===== config.mk =====
export PLATFORM = ihp-sg13g2
export DESIGN_NAME = traffic_phase_scheduler
export DESIGN_NICKNAME = d
export VERILOG_FILES = /design/src/rtl/traffic_phase_scheduler.sv
export SDC_FILE = /design/constraint.sdc
export NUM_CORES = 1
export LEC_CHECK = 0
export ABC_CLOCK_PERIOD_IN_PS = 1700
export BUFFER_PORTS_ARGS = -buffer_cell sg13g2_buf_2
export CAP_MARGIN = 20
export CELL_PAD_IN_SITES_DETAIL_PLACEMENT = 1
export CELL_PAD_IN_SITES_GLOBAL_PLACEMENT = 1
export CORE_MARGIN = 35
export CORE_UTILIZATION = 40
export CTS_CLUSTER_DIAMETER = 150
export DETAILED_ROUTE_END_ITERATION = 12
export PLACE_DENSITY_LB_ADDON = 0.05
export SYNTH_ARGS = -nofsm -noshare
export SYNTH_HDL_FRONTEND = slang
export SYNTH_SLANG_ARGS = --single-unit

===== constraint.sdc =====
create_clock -name clk -period 1.7 [get_ports clk]
set_input_delay 0.17 -clock clk [delete_from_list [all_inputs] [get_ports clk]]
set_output_delay 0.17 -clock clk [all_outputs]
set_load 0.02 [all_outputs]

===== src/rtl/traffic_phase_scheduler.sv =====
// Traffic phase scheduler: round-robin GREEN -> YELLOW -> ALL-RED sequencing over NUM_DIR
// approaches, with empty-approach skipping and queue-driven green extension.
// Optional feature macro: TLC_EMERGENCY_EN adds emergency preemption (EMERG_HOLD state).
module traffic_phase_scheduler #(
    parameter int unsigned NUM_DIR     = 4,
    parameter int unsigned TIMER_W     = 8,
    parameter int unsigned T_MIN_GREEN = 10,
    parameter int unsigned T_MAX_GREEN = 30,
    parameter int unsigned T_YELLOW    = 3,
    parameter int unsigned T_ALLRED    = 2
) (
    input  logic                       clk,
    input  logic                       rst,
    input  logic [NUM_DIR-1:0]         sensor_1th,
    input  logic [NUM_DIR-1:0]         sensor_5th,
    input  logic [NUM_DIR-1:0]         emerg_req,
    output logic [2*NUM_DIR-1:0]       lights,
    output logic [$clog2(NUM_DIR)-1:0] active_dir,
    output logic                       phase_start
);

    localparam int unsigned DirW = $clog2(NUM_DIR);

    localparam logic [TIMER_W-1:0] TMax        = {TIMER_W{1'b1}};
    localparam logic [TIMER_W-1:0] TAllRedLast = TIMER_W'(T_ALLRED - 1);
    localparam logic [TIMER_W-1:0] TMinLast    = TIMER_W'(T_MIN_GREEN - 1);
    localparam logic [TIMER_W-1:0] TMaxLast    = TIMER_W'(T_MAX_GREEN - 1);
    localparam logic [TIMER_W-1:0] TYellowLast = TIMER_W'(T_YELLOW - 1);

    localparam logic [DirW-1:0]      DirLast   = DirW'(NUM_DIR - 1);
    localparam logic [2*NUM_DIR-1:0] LampGreen = (2*NUM_DIR)'(2'b10);
    localparam logic [2*NUM_DIR-1:0] LampYel   = (2*NUM_DIR)'(2'b01);

`ifdef TLC_EMERGENCY_EN
    typedef enum logic [1:0] {StAllRed, StGreen, StYellow, StEmergHold} state_e;
`else
    typedef enum logic [1:0] {StAllRed, StGreen, StYellow} state_e;
`endif

    state_e                 state_q, state_d;
    logic [TIMER_W-1:0]     timer_q, timer_d;
    logic [DirW-1:0]        dir_q, dir_d;
    logic [2*NUM_DIR-1:0]   lights_q, lights_d;
    logic                   phase_start_q, phase_start_d;

    logic [NUM_DIR-1:0]     demand;
    logic                   rr_found;
    logic [DirW-1:0]        rr_pick;
    logic [DirW-1:0]        rr_cand;

`ifdef TLC_EMERGENCY_EN
    logic                   em_found;
    logic [DirW-1:0]        em_pick;
`else
    // Port is kept for drop-in compatibility but has no function in this build.
    logic                   unused_emerg;
    assign unused_emerg = ^emerg_req;
`endif

    // Round-robin search: start after the current owner, current owner checked last.
    always_comb begin
        demand   = sensor_1th | sensor_5th;
        rr_found = 1'b0;
        rr_pick  = dir_q;
        rr_cand  = '0;
        for (int unsigned k = 1; k <= NUM_DIR; k++) begin
            rr_cand = DirW'((32'(dir_q) + k) % NUM_DIR);
            if (!rr_found && demand[rr_cand]) begin
                rr_found = 1'b1;
                rr_pick  = rr_cand;
            end
        end
    end

`ifdef TLC_EMERGENCY_EN
    // Lowest-indexed emergency request wins.
    always_comb begin
        em_found = 1'b0;
        em_pick  = '0;
        for (int unsigned i = 0; i < NUM_DIR; i++) begin
            if (!em_found && emerg_req[DirW'(i)]) begin
                em_found = 1'b1;
                em_pick  = DirW'(i);
            end
        end
    end
`endif

    // Next-state, phase timer and registered-output precomputation.
    always_comb begin
        state_d = state_q;
        dir_d   = dir_q;

        case (state_q)
            StAllRed: begin
                if (timer_q >= TAllRedLast) begin
`ifdef TLC_EMERGENCY_EN
                    if (em_found) begin
                        state_d = StEmergHold;
                        dir_d   = em_pick;
                    end else
`endif
                    if (rr_found) begin
                        state_d = StGreen;
                        dir_d   = rr_pick;
                    end
                end
            end
            StGreen: begin
`ifdef TLC_EMERGENCY_EN
                if (em_found && (em_pick != dir_q)) begin
                    state_d = StYellow;
                end else if (em_found) begin
                    state_d = StEmergHold;
                end else
`endif
                if (((timer_q >= TMinLast) && !sensor_5th[dir_q]) || (timer_q == TMaxLast)) begin
                    state_d = StYellow;
                end
            end
            StYellow: begin
                if (timer_q >= TYellowLast) begin
                    state_d = StAllRed;
                end
            end
`ifdef TLC_EMERGENCY_EN
            StEmergHold: begin
                if (!emerg_req[dir_q]) begin
                    state_d = StYellow;
                end
            end
`endif
            default: state_d = StAllRed;
        endcase

        // Timer restarts on every state change, otherwise counts up and saturates.
        if (state_d != state_q) begin
            timer_d = '0;
        end else if (timer_q != TMax) begin
            timer_d = timer_q + 1'b1;
        end else begin
            timer_d = timer_q;
        end

        // Lamps mirror the state being entered so the registered output matches the state.
        lights_d = '0;
        case (state_d)
            StGreen:     lights_d = LampGreen << {dir_d, 1'b0};
            StYellow:    lights_d = LampYel << {dir_d, 1'b0};
`ifdef TLC_EMERGENCY_EN
            StEmergHold: lights_d = LampGreen << {dir_d, 1'b0};
`endif
            default:     lights_d = '0;
        endcase

        // ALL_RED only ever exits into a green-showing state, so any exit is a phase start.
        phase_start_d = (state_q == StAllRed) && (state_d != StAllRed);
    end

    // State and output registers with synchronous reset.
    always_ff @(posedge clk) begin
        if (rst) begin
            state_q       <= StAllRed;
            timer_q       <= '0;
            dir_q         <= DirLast;
            lights_q      <= '0;
            phase_start_q <= 1'b0;
        end else begin
            state_q       <= state_d;
            timer_q       <= timer_d;
            dir_q         <= dir_d;
            lights_q      <= lights_d;
            phase_start_q <= phase_start_d;
        end
    end

    assign lights      = lights_q;
    assign active_dir  = dir_q;
    assign phase_start = phase_start_q;

endmodule


===== ihp-sg13g2_excerpts/config.mk =====
# Excerpt of ihp-sg13g2/config.mk
# The design's config.mk overrides what is set with ?=.
export DONT_USE_CELLS += \
sg13g2_lgcp_1 \
sg13g2_sighold \
sg13g2_slgcp_1 \
sg13g2_dfrbp_2
export IO_PLACER_V ?= Metal2
export IO_PLACER_H ?= Metal3
export MIN_ROUTING_LAYER    ?= Metal2
export MAX_ROUTING_LAYER    ?= Metal5

===== ihp-sg13g2_excerpts/tech.lef =====
# Excerpt of ihp-sg13g2/lef/sg13g2_tech.lef
LAYER Metal1
  TYPE ROUTING ;
  DIRECTION HORIZONTAL ;
  PITCH 0.42 ;
  WIDTH 0.16 ;
END Metal1
LAYER Metal2
  TYPE ROUTING ;
  DIRECTION VERTICAL ;
  PITCH 0.48 ;
  WIDTH 0.20 ;
END Metal2
LAYER Metal3
  TYPE ROUTING ;
  DIRECTION HORIZONTAL ;
  PITCH 0.42 ;
  WIDTH 0.20 ;
END Metal3
LAYER Metal4
  TYPE ROUTING ;
  DIRECTION VERTICAL ;
  PITCH 0.48 ;
  WIDTH 0.20 ;
END Metal4
LAYER Metal5
  TYPE ROUTING ;
  DIRECTION HORIZONTAL ;
  PITCH 0.42 ;
  WIDTH 0.20 ;
END Metal5
# Excerpt of ihp-sg13g2/lef/sg13g2_stdcell.lef
SITE CoreSite
  CLASS CORE ;
  SIZE 0.48 BY 3.78 ;
END CoreSite

===== ihp-sg13g2_excerpts/setRC.tcl =====
# Excerpt of ihp-sg13g2/setRC.tcl
# kohm/um and pF/um, for estimates until the routed wires are extracted.
set_layer_rc -layer Metal2 -resistance 2.53519E-03 -capacitance 1.69121E-04
set_layer_rc -layer Metal3 -resistance 1.54329E-03 -capacitance 1.82832E-04
set_layer_rc -layer Metal4 -resistance 6.31424E-04 -capacitance 1.66454E-04
set_layer_rc -layer Metal5 -resistance 6.84051E-04 -capacitance 8.57431E-05
set_wire_rc -signal -resistance 2.07259E-03 -capacitance 1.73072E-04
set_wire_rc -clock -resistance 2.48603E-03 -capacitance 1.44812E-04

===== ihp-sg13g2_excerpts/cells.lib =====
/* An excerpt, not the whole library; the values are those that the flow read. Cells: for some kinds
   of gate, the type with the most instances after synthesis of the first run. Some cells of the
   worst setup path after layout of the first run are included. Some of that path's arcs have their
   delay table, in full. Where several tables fit an arc's edges, the slowest sets its delay; tables
   that set no delay on this path are left out. Everything else is left out. */
/* ihp-sg13g2/lib/sg13g2_stdcell_typ_1p20V_25C.lib */
library (sg13g2_stdcell_typ_1p20V_25C) {
  delay_model : table_lookup;
  capacitive_load_unit (1,pf);
  leakage_power_unit : "1pW";
  time_unit : "1ns";
  voltage_unit : "1V";
  input_threshold_pct_fall : 50;
  input_threshold_pct_rise : 50;
  nom_temperature : 25;
  nom_voltage : 1.2;
  output_threshold_pct_fall : 50;
  output_threshold_pct_rise : 50;
  slew_lower_threshold_pct_fall : 20;
  slew_lower_threshold_pct_rise : 20;
  slew_upper_threshold_pct_fall : 80;
  slew_upper_threshold_pct_rise : 80;
  operating_conditions (sg13g2_stdcell_typ_1p20V_25C) {
    process : 1;
    temperature : 25;
    voltage : 1.2;
  }
  lu_table_template (TIMING_DELAY_7x7ds1) {
    variable_1 : input_net_transition;
    variable_2 : total_output_net_capacitance;
  }
  cell (sg13g2_a21oi_1) {
    area : 9.072;
    pin (Y) {
      direction : "output";
      function : "!((A1*A2)+B1)";
      timing () {
        related_pin : "B1";
        timing_sense : negative_unate;
        timing_type : combinational;
        when : "(A1 * !A2)";
        cell_rise (TIMING_DELAY_7x7ds1) {
          index_1 ("0.0186, 0.0966, 0.174, 0.3294, 0.6408, 1.263, 2.5074");
          index_2 ("0.001, 0.0234, 0.039, 0.0648, 0.108, 0.18, 0.3");
          values ( \
            "0.0442518, 0.177882, 0.26846, 0.41776, 0.667508, 1.08338, 1.7764", \
            "0.0714742, 0.213119, 0.303945, 0.453705, 0.703854, 1.11994, 1.81422", \
            "0.0880628, 0.246723, 0.338496, 0.488213, 0.738568, 1.15557, 1.84807", \
            "0.110441, 0.306734, 0.407092, 0.56081, 0.811394, 1.22783, 1.92065", \
            "0.141166, 0.397947, 0.520893, 0.695059, 0.958079, 1.3774, 2.0701", \
            "0.181362, 0.523613, 0.681658, 0.900786, 1.2082, 1.66193, 2.36418", \
            "0.233712, 0.687653, 0.901985, 1.1898, 1.58521, 2.13159, 2.91669" \
          );
        }
      }
    }
    pin (A1) {
      direction : "input";
      capacitance : 0.00301392;
    }
    pin (A2) {
      direction : "input";
      capacitance : 0.00304949;
    }
    pin (B1) {
      direction : "input";
      capacitance : 0.00287829;
    }
  }
  cell (sg13g2_dfrbpq_1) {
    area : 48.9888;
    cell_leakage_power : 510.516;
    pin (Q) {
      direction : "output";
      function : "IQ";
      timing () {
        related_pin : "CLK";
        timing_sense : non_unate;
        timing_type : rising_edge;
        cell_fall (TIMING_DELAY_7x7ds1) {
          index_1 ("0.0186, 0.0966, 0.174, 0.3294, 0.6408, 1.263, 2.5074");
          index_2 ("0.001, 0.0234, 0.039, 0.0648, 0.108, 0.18, 0.3");
          values ( \
            "0.154285, 0.209118, 0.243731, 0.300859, 0.396453, 0.555453, 0.820278", \
            "0.191894, 0.246853, 0.281603, 0.338701, 0.434144, 0.593605, 0.857955", \
            "0.217177, 0.272107, 0.306819, 0.363899, 0.459339, 0.618299, 0.883161", \
            "0.253708, 0.308658, 0.343414, 0.400468, 0.495945, 0.654813, 0.919667", \
            "0.304544, 0.359502, 0.394272, 0.451322, 0.546755, 0.705678, 0.97054", \
            "0.373717, 0.428682, 0.463415, 0.520528, 0.615938, 0.774976, 1.03977", \
            "0.460282, 0.51517, 0.549932, 0.607023, 0.702482, 0.861511, 1.12629" \
          );
        }
      }
    }
    pin (CLK) {
      direction : "input";
      capacitance : 0.00276968;
    }
    pin (D) {
      direction : "input";
      capacitance : 0.00141962;
    }
    pin (RESET_B) {
      direction : "input";
      capacitance : 0.00508666;
    }
    ff (IQ,IQN) {
      clear : "RESET_B'";
      clocked_on : "CLK";
      next_state : "D";
    }
  }
  cell (sg13g2_nand2_1) {
    area : 7.2576;
    cell_leakage_power : 81.2456;
    pin (Y) {
      direction : "output";
      function : "!(A*B)";
    }
    pin (A) {
      direction : "input";
      capacitance : 0.00288593;
    }
    pin (B) {
      direction : "input";
      capacitance : 0.00297812;
    }
  }
  cell (sg13g2_nor2_1) {
    area : 7.2576;
    cell_leakage_power : 82.9235;
    pin (Y) {
      direction : "output";
      function : "!(A+B)";
      timing () {
        related_pin : "B";
        timing_sense : negative_unate;
        timing_type : combinational;
        cell_rise (TIMING_DELAY_7x7ds1) {
          index_1 ("0.0186, 0.0966, 0.174, 0.3294, 0.6408, 1.263, 2.5074");
          index_2 ("0.001, 0.0234, 0.039, 0.0648, 0.108, 0.18, 0.3");
          values ( \
            "0.0354437, 0.167884, 0.257977, 0.406183, 0.654438, 1.06774, 1.75696", \
            "0.0583183, 0.203188, 0.293381, 0.442158, 0.690831, 1.10461, 1.79402", \
            "0.0706742, 0.236449, 0.327929, 0.476635, 0.725244, 1.14, 1.82824", \
            "0.0875366, 0.294866, 0.395804, 0.54924, 0.798443, 1.21217, 1.90141", \
            "0.110238, 0.382659, 0.507416, 0.682432, 0.944948, 1.36212, 2.05097", \
            "0.139966, 0.503209, 0.664244, 0.885028, 1.19355, 1.64636, 2.34522", \
            "0.178398, 0.659607, 0.878351, 1.16965, 1.5666, 2.11326, 2.89652" \
          );
        }
      }
    }
    pin (A) {
      direction : "input";
      capacitance : 0.00304068;
    }
    pin (B) {
      direction : "input";
      capacitance : 0.00291906;
    }
  }
  cell (sg13g2_o21ai_1) {
    area : 9.072;
    cell_leakage_power : 126.64;
    pin (Y) {
      direction : "output";
      function : "!((A1+A2)*B1)";
    }
    pin (A1) {
      direction : "input";
      capacitance : 0.00337155;
    }
    pin (A2) {
      direction : "input";
      capacitance : 0.0033406;
    }
    pin (B1) {
      direction : "input";
      capacitance : 0.00320963;
    }
  }
}

# Cells and area after synthesis of the first run, for the excerpt's cell types
synth_cells_by_type:
  columns: ["cell", "n", "total_area_um2"]
  rows:
  - ["dfrbpq_1", 21, 1028.8]
  - ["o21ai_1", 11, 99.8]
  - ["nand2_1", 11, 79.8]
  - ["nor2_1", 10, 72.6]
  - ["a21oi_1", 9, 81.6]
  - ["other types (27)", 72, 825.6]
  - ["all cells", 134, 2188.2]

# Slew, load and delay along the final worst setup path of the first run
# Loads are pin plus wire capacitance. Wire resistance can move a delay away from a plain table lookup.
layout_launch:
  kind: "register -> register"
  launch_clk_at_ns: 0.1829
layout_path_arcs:
  columns: ["cell", "pins", "edge_in_out", "input_wire_delay_ns", "input_slew_ns", "load_pF", "cell_delay_ns"]
  rows:
  - ["dfrbpq_1", "CLK to Q", "rise to fall", 0.0000, 0.0404, 0.0344, 0.2435]
  - ["nor4_2", "A to Y", "fall to rise", 0.0009, 0.1107, 0.0329, 0.3316]
  - ["a221oi_1", "A1 to Y", "rise to fall", 0.0004, 0.3244, 0.0114, 0.2141]
  - ["nor2_1", "B to Y", "fall to rise", 0.0001, 0.1606, 0.0086, 0.1238]
  - ["o21ai_1", "B1 to Y", "rise to fall", 0.0001, 0.1070, 0.0348, 0.2170]
  - ["a21oi_1", "B1 to Y", "fall to rise", 0.0007, 0.2256, 0.0035, 0.1148]
layout_path_end:
  arrival_time_ns: 1.4298
  required_ns: 1.7527
  path_slack_ns: 0.3229

==> results_dict.tcl, run 1 <==
set metrics [dict create \
    n_antenna_cell 0 \
    clock_skew_ns 0.00198 \
    area_delta_synth_final_pct 16.8 \
    synth.area.mux_share_pct 1.74 \
    cp_top_family "compound AO/OA/AOI/OAI gates" \
    drt-metal2-wl_um 2000 \
    critical_path.startpoint_type "flop" \
    drcViolationCount 0 \
    port_buffers 20 \
    grt_pass1_vias 1190 \
    critical_path_class "flop to flop" \
    core_um2 5030 \
    cts_buffer_depth 2 \
    dp_cells 172 \
    clkTransAtPathRegs_ns 0.04 \
    power.density_nw_per_um2 607 \
    cp_slowest_stage_delay_ns 0.33 \
    antenna_found_initial 0 \
    arrival_ns 1.43 \
    drv_fanout 0 \
    synth_comb_area_leader "simple AND/OR/NAND/NOR gates" \
    syn-cell-area_um2 2190 \
    critPathMaxFanout 8 \
    crit_chain "nor4_2 -> a221oi_1 -> nor2_1 -> o21ai_1 -> a21oi_1" \
    initialDrtViolationCount 50 \
    wl_metal3_um 2290 \
    num_tap_cells 0 \
    grt_pass1_wl_um 7030 \
    gp_congestion 0.524 \
    cts-root-buf "buf_4" \
    ir_worst_vdd_uv 2250 \
    yosys.area_share.simple_pct 31.5 \
    drt-pass1-iter-count 4 \
    synth_seq_cells 21 \
    max_freq_mhz 726 \
    wl_per_cell_um 24.0 \
    critPathRequiredTime_ns 1.75 \
    cp-end-kind "flop" \
    start_util_pct 43.5 \
    synth_xor_area_share_pct 1.33 \
    die_w_um 144 \
    cts.sinks 21 \
    grt_max_degree 9 \
    cp_num_buf_inv 0 \
    pin_count 25 \
    maxSlewViolCount 0 \
    ant_nets 0 \
    tightest_slew_ns 0.366 \
    cts_tree "done" \
    postCtsSetupRepairBufs 0 \
    n_fill_cell 365 \
    grt.total_usage_pct 2.98 \
    p_sw_uw 460 \
    yosysWarnings 1 \
    cts-resized-gates 0 \
    tns_ns 0 \
    hpwl_um 3630 \
    period_share_pct 81.0 \
    ys_seq_area_share_pct 47.0 \
    fin_crit_ns 1.38 \
    netlist_instances 134 \
    cts_max_level 2 \
    final_nets 193 \
    max_slew_margin_pct 85.4 \
    max_cap_viol_count 0 \
    totalWireLength_um 4320 \
    route.metal4.wl_um 24 \
    hold_class "primary input to flop" \
    swShare_pct 29.6 \
    die_y_um 144 \
    layout-drive-gt1-share_pct 17.8 \
    seq_power_share_pct 54.6 \
    hold_viol_final 0 \
    p_int_mw 1.09 \
    insertion_delay_ns 0.18 \
    vias 1063 \
    viasPerCell 5.91 \
    cts_made_buffers 5 \
    cts_hold_buffers 0 \
    layout.cells.most_common_list "dfrbpq_1, tiehi, buf_2" \
    die_area_um2 20700 \
    setup_viol 0 \
    grt_overflow 0 \
    synth_cell_types 32 \
    synth_area_per_cell_um2 16.3 \
    clockPowerShare_pct 14.3 \
    crit_path_top_delay_cell "nor4_2" \
    power.leakage_nw 145 \
    pwr-share-comb_pct 31.2 \
    synth-compound-area-share_pct 13.5 \
    status "completed" \
    grt_setup_unrepaired "no" \
    stdcell_count 180 \
    rows 18 \
]
## per-layer routing
metal	share of wire, %	GRT usage (%)
Metal4	0.56	0
Metal2	46	6.27
Metal5	0	0
Metal3	53	5.68
## power groups by stage
| stage | clock (mW) | combinational [mW] | sequential [mW] |
|---|---|---|---|
| 2_1_floorplan | 0 | 0.343 | 0.874 |
| 3_3_place_gp | 0 | 0.473 | 0.855 |
| 3_5_place_dp | 0 | 0.487 | 0.857 |
| 4_1_cts | 0.230 | 0.490 | 0.847 |
| 5_1_grt | 0.245 | 0.547 | 0.857 |
| 6_report | 0.222 | 0.483 | 0.847 |
## flip-flops by register name, summed over array words and instances, names as in the netlist
name / count
active_dir: 2
lights: 8
phase_start: 1
timer_q: 8
state_q: 2
## stage by stage
stage | setup WS, ns | total power [mW] | util (%) | cell area (um^2) | hold WS [ns]
global placement | 0.353 | 1.33 | 49.1 | 2470 | 0.330
CTS | 0.305 | 1.57 | 50.8 | 2560 | 0.206
floorplan | 0.551 | 1.22 | - | 2330 | 0.297
global route | 0.182 | 1.65 | 50.8 | 2560 | 0.220
finish | 0.323 | 1.55 | 50.8 | 2560 | 0.208
detailed placement | 0.333 | 1.34 | 49.1 | 2470 | 0.335
## worst min-delay path, cell delays in order
cell,delay [ns]
buf_2,0.06
nor2_1,0.05
o21ai_1,0.05
nor2_1,0.04
## cells in the mapped netlist (all sizes together)
library cell,n,share of area (%)
or2,6,2.7
and3,5,2.9
xor2,1,0.66
xnor2,1,0.66
nor4,7,4.0
nand2,11,3.6
or4,1,0.66
and4,3,2.2
o21ai,11,4.6
a21o,1,0.58
a221oi,6,4.0
nand2b,1,0.41
a21oi,10,4.4
nor2b,4,1.7
nand3b,1,0.58
mux4,1,1.7
buf,4,2.8
nand3,8,3.3
or3,1,0.58
nor3,3,1.2
inv,7,1.7
tiehi,1,0.33
nand4,7,3.5
dfrbpq,21,47
and2,2,0.83
nor2,10,3.3
## area by class of cell
type / instances / area [um^2] / area share, %
Multi-Input combinational cell: 101 / 1050 / 41.2
Clock buffer: 5 / 72.6 / 2.84
Clock inverter: 3 / 16.3 / 0.639
Timing Repair Buffer: 22 / 196 / 7.67
Inverter: 7 / 38.1 / 1.49
Tie cell: 21 / 152 / 5.96
Sequential cell: 21 / 1030 / 40.2
## path summary, 6_finish.rpt
check / startpoint / depth (start not counted) / slack [ns] / endpoint
setup / recovery: timer_q[7]$_SDFFE_PP0P_ / 5 / 0.32 / timer_q[0]$_SDFFE_PP0P_
hold / removal: rst / 4 / 0.21 / timer_q[1]$_SDFFE_PP0P_
setup reg to reg: timer_q[7]$_SDFFE_PP0P_ / 5 / 0.32 / timer_q[0]$_SDFFE_PP0P_
hold reg to reg: timer_q[0]$_SDFFE_PP0P_ / 1 / 0.35 / timer_q[0]$_SDFFE_PP0P_
## cell families (layout without fill, tap and decap cells)
kind of cell,Yosys count,count (layout)
AOI/OAI and AO/OA,28,28
DFF,21,21
muxes,1,1
other,1,21
buffers and inverters,11,37
xor gates and xnor gates,2,2
and+or+nand+nor,70,70
(Power assumes the default switching activity.)
==> inputs of run 2 (changes only) <==
- ABC_CLOCK_PERIOD_IN_PS: 1700 -> 1350
- clock period: 1.7 -> 1.35 ns (I/O delays scaled with it)
==> run 2 against run 1 <==
Compared with the run above:
- global-route usage grew 0.21 points
- worst setup slack lost 0.25 ns
- clock skew is 0.0019 ns higher
- sequential cell count did not move
- die area unchanged
- clock power grew 29%
- sequential power up 28%
- non-clock buffer count up 8
- register-to-register slack got worse by 0.25 ns
- critical endpoint is now lights[4]$_SDFF_PP0_
- largest power group unchanged
==> results_dict.tcl, run 2 (synthesis gave the netlist of run 1 again) <==
set metrics [dict create \
    status "completed" \
    cts_made_buffers 5 \
    clock_skew_ns 0.00389 \
    grt_overflow 0 \
    crit_path_top_delay_cell "dfrbpq_1" \
    fin_crit_ns 1.28 \
    n_antenna_cell 0 \
    antenna_found_initial 0 \
    cts.sinks 21 \
    arrival_ns 1.35 \
    core_um2 5030 \
    cts_buffer_depth 2 \
    period_share_pct 94.6 \
    num_tap_cells 0 \
    die_area_um2 20700 \
    cp_slowest_stage_delay_ns 0.22 \
    final_common_cell "buf_2" \
    r2r_slack_ns 0.07 \
    drt-metal2-wl_um 2220 \
    totalWireLength_um 4650 \
    max_slew_margin_pct 88.0 \
    drv_fanout 0 \
    cts_hold_buffers 0 \
    holdWs_ns 0.155 \
    ant_nets 0 \
    hold_viol_final 0 \
    layout-drive-gt1-share_pct 19.1 \
    area_delta_synth_final_pct 20.5 \
    grt_max_degree 9 \
    start_util_pct 43.5 \
    dp_cells 179 \
    ir_worst_vdd_uv 5440 \
    maxSlewViolCount 0 \
    power.leakage_nw 140 \
    hpwl_um 3700 \
    grt_pass1_wl_um 7320 \
    hp-start "rst" \
    wl_per_cell_um 24.8 \
    clkTransAtPathRegs_ns 0.04 \
    gp_congestion 0.530 \
    drt-pass1-iter-count 6 \
    port_buffers 20 \
    critPathMaxFanout 6 \
    critPathRequiredTime_ns 1.42 \
    die_w_um 144 \
    viasPerCell 5.95 \
    initialDrtViolationCount 43 \
    die_y_um 144 \
    hold_class "primary input to flop" \
    cp-end-kind "flop" \
    power.total_mw 1.99 \
    cts_tree "done" \
    grt_pass1_vias 1192 \
    final_nets 201 \
    layout.cells.most_common_list "buf_2, dfrbpq_1, tiehi" \
    power.density_nw_per_um2 753 \
    cts_max_level 2 \
    crit_chain "buf_2 -> nor3_1 -> o21ai_1 -> buf_1 -> nand4_1 -> buf_4 -> nand2_1 -> and4_2" \
    grt.total_usage_pct 3.19 \
    rows 18 \
    critical_path_class "flop to flop" \
    route.metal4.wl_um 51 \
    final_area_um2 2640 \
    critical_path.startpoint_type "flop" \
    stdcell_count 188 \
    vias 1119 \
    pin_count 25 \
    r2r_start "timer_q[2]$_SDFFE_PP0P_" \
    wl_metal3_um 2390 \
    insertion_delay_ns 0.19 \
    setup_viol 0 \
    tightest_slew_ns 0.302 \
    critPathLaunch "timer_q[2]$_SDFFE_PP0P_" \
    drcViolationCount 0 \
    placed_area_um2 2520 \
    max_cap_viol_count 0 \
    max_freq_mhz 783 \
    cts-root-buf "buf_4" \
]
run 2: per-layer routing:
| metal | up-vias | track usage (%) | part of all wire (%) |
|---|---|---|---|
| Metal1 | 594 | - | - |
| Metal3 | 12 | 5.89 | 51 |
| Metal5 | - | 0 | 0 |
| Metal2 | 513 | 6.98 | 48 |
| Metal4 | 0 | 0 | 1.1 |
run 2: critical path, delay by kind of cell (launching register included):
family,cells,cell delay [ns]
flops,1,0.22
simple gates,4,0.43
buf+inv,3,0.38
compound gates,1,0.13
run 2: through the flow:
stage	setup TNS [ns]	utilization (%)	worst slack [ns]
finish	0	52.4	0.0735
global route	-0.00538	52.4	-0.00432
CTS	0	51.9	0.0391
detailed placement	0	50.1	0.0818
global placement	0	50.1	0.114
floorplan	0	-	0.201
run 2: worst paths after layout:
| kind | cells after the start | end |
|---|---|---|
| worst max-delay path | 8 | lights[4]$_SDFF_PP0_ |
| worst min-delay path | 4 | timer_q[1]$_SDFFE_PP0P_ |
| worst max register to register | 8 | lights[4]$_SDFF_PP0_ |
| worst min register to register | 1 | timer_q[0]$_SDFFE_PP0P_ |
run 2: cell type report:
cell class | count | area, um^2
fillers | 367 | 2390
multi-input cells | 101 | 1060
flip-flops and latches | 21 | 1030
repair buffers | 30 | 265
tie cells | 21 | 152
clock buffers | 5 | 72.6
inverters | 7 | 38.1
clock inverters | 3 | 16.3
run 2: report_power, final:
part	internal (mW)	switching [mW]
combinational	0.244	0.379
sequential	1.00	0.0751
clock	0.143	0.143
run 2: timing repair:
item / CTS / global route
endpoints found under the setup margin: 0 / 6
gates resized for setup: 0 / 1
setup buffers: 0 / 1
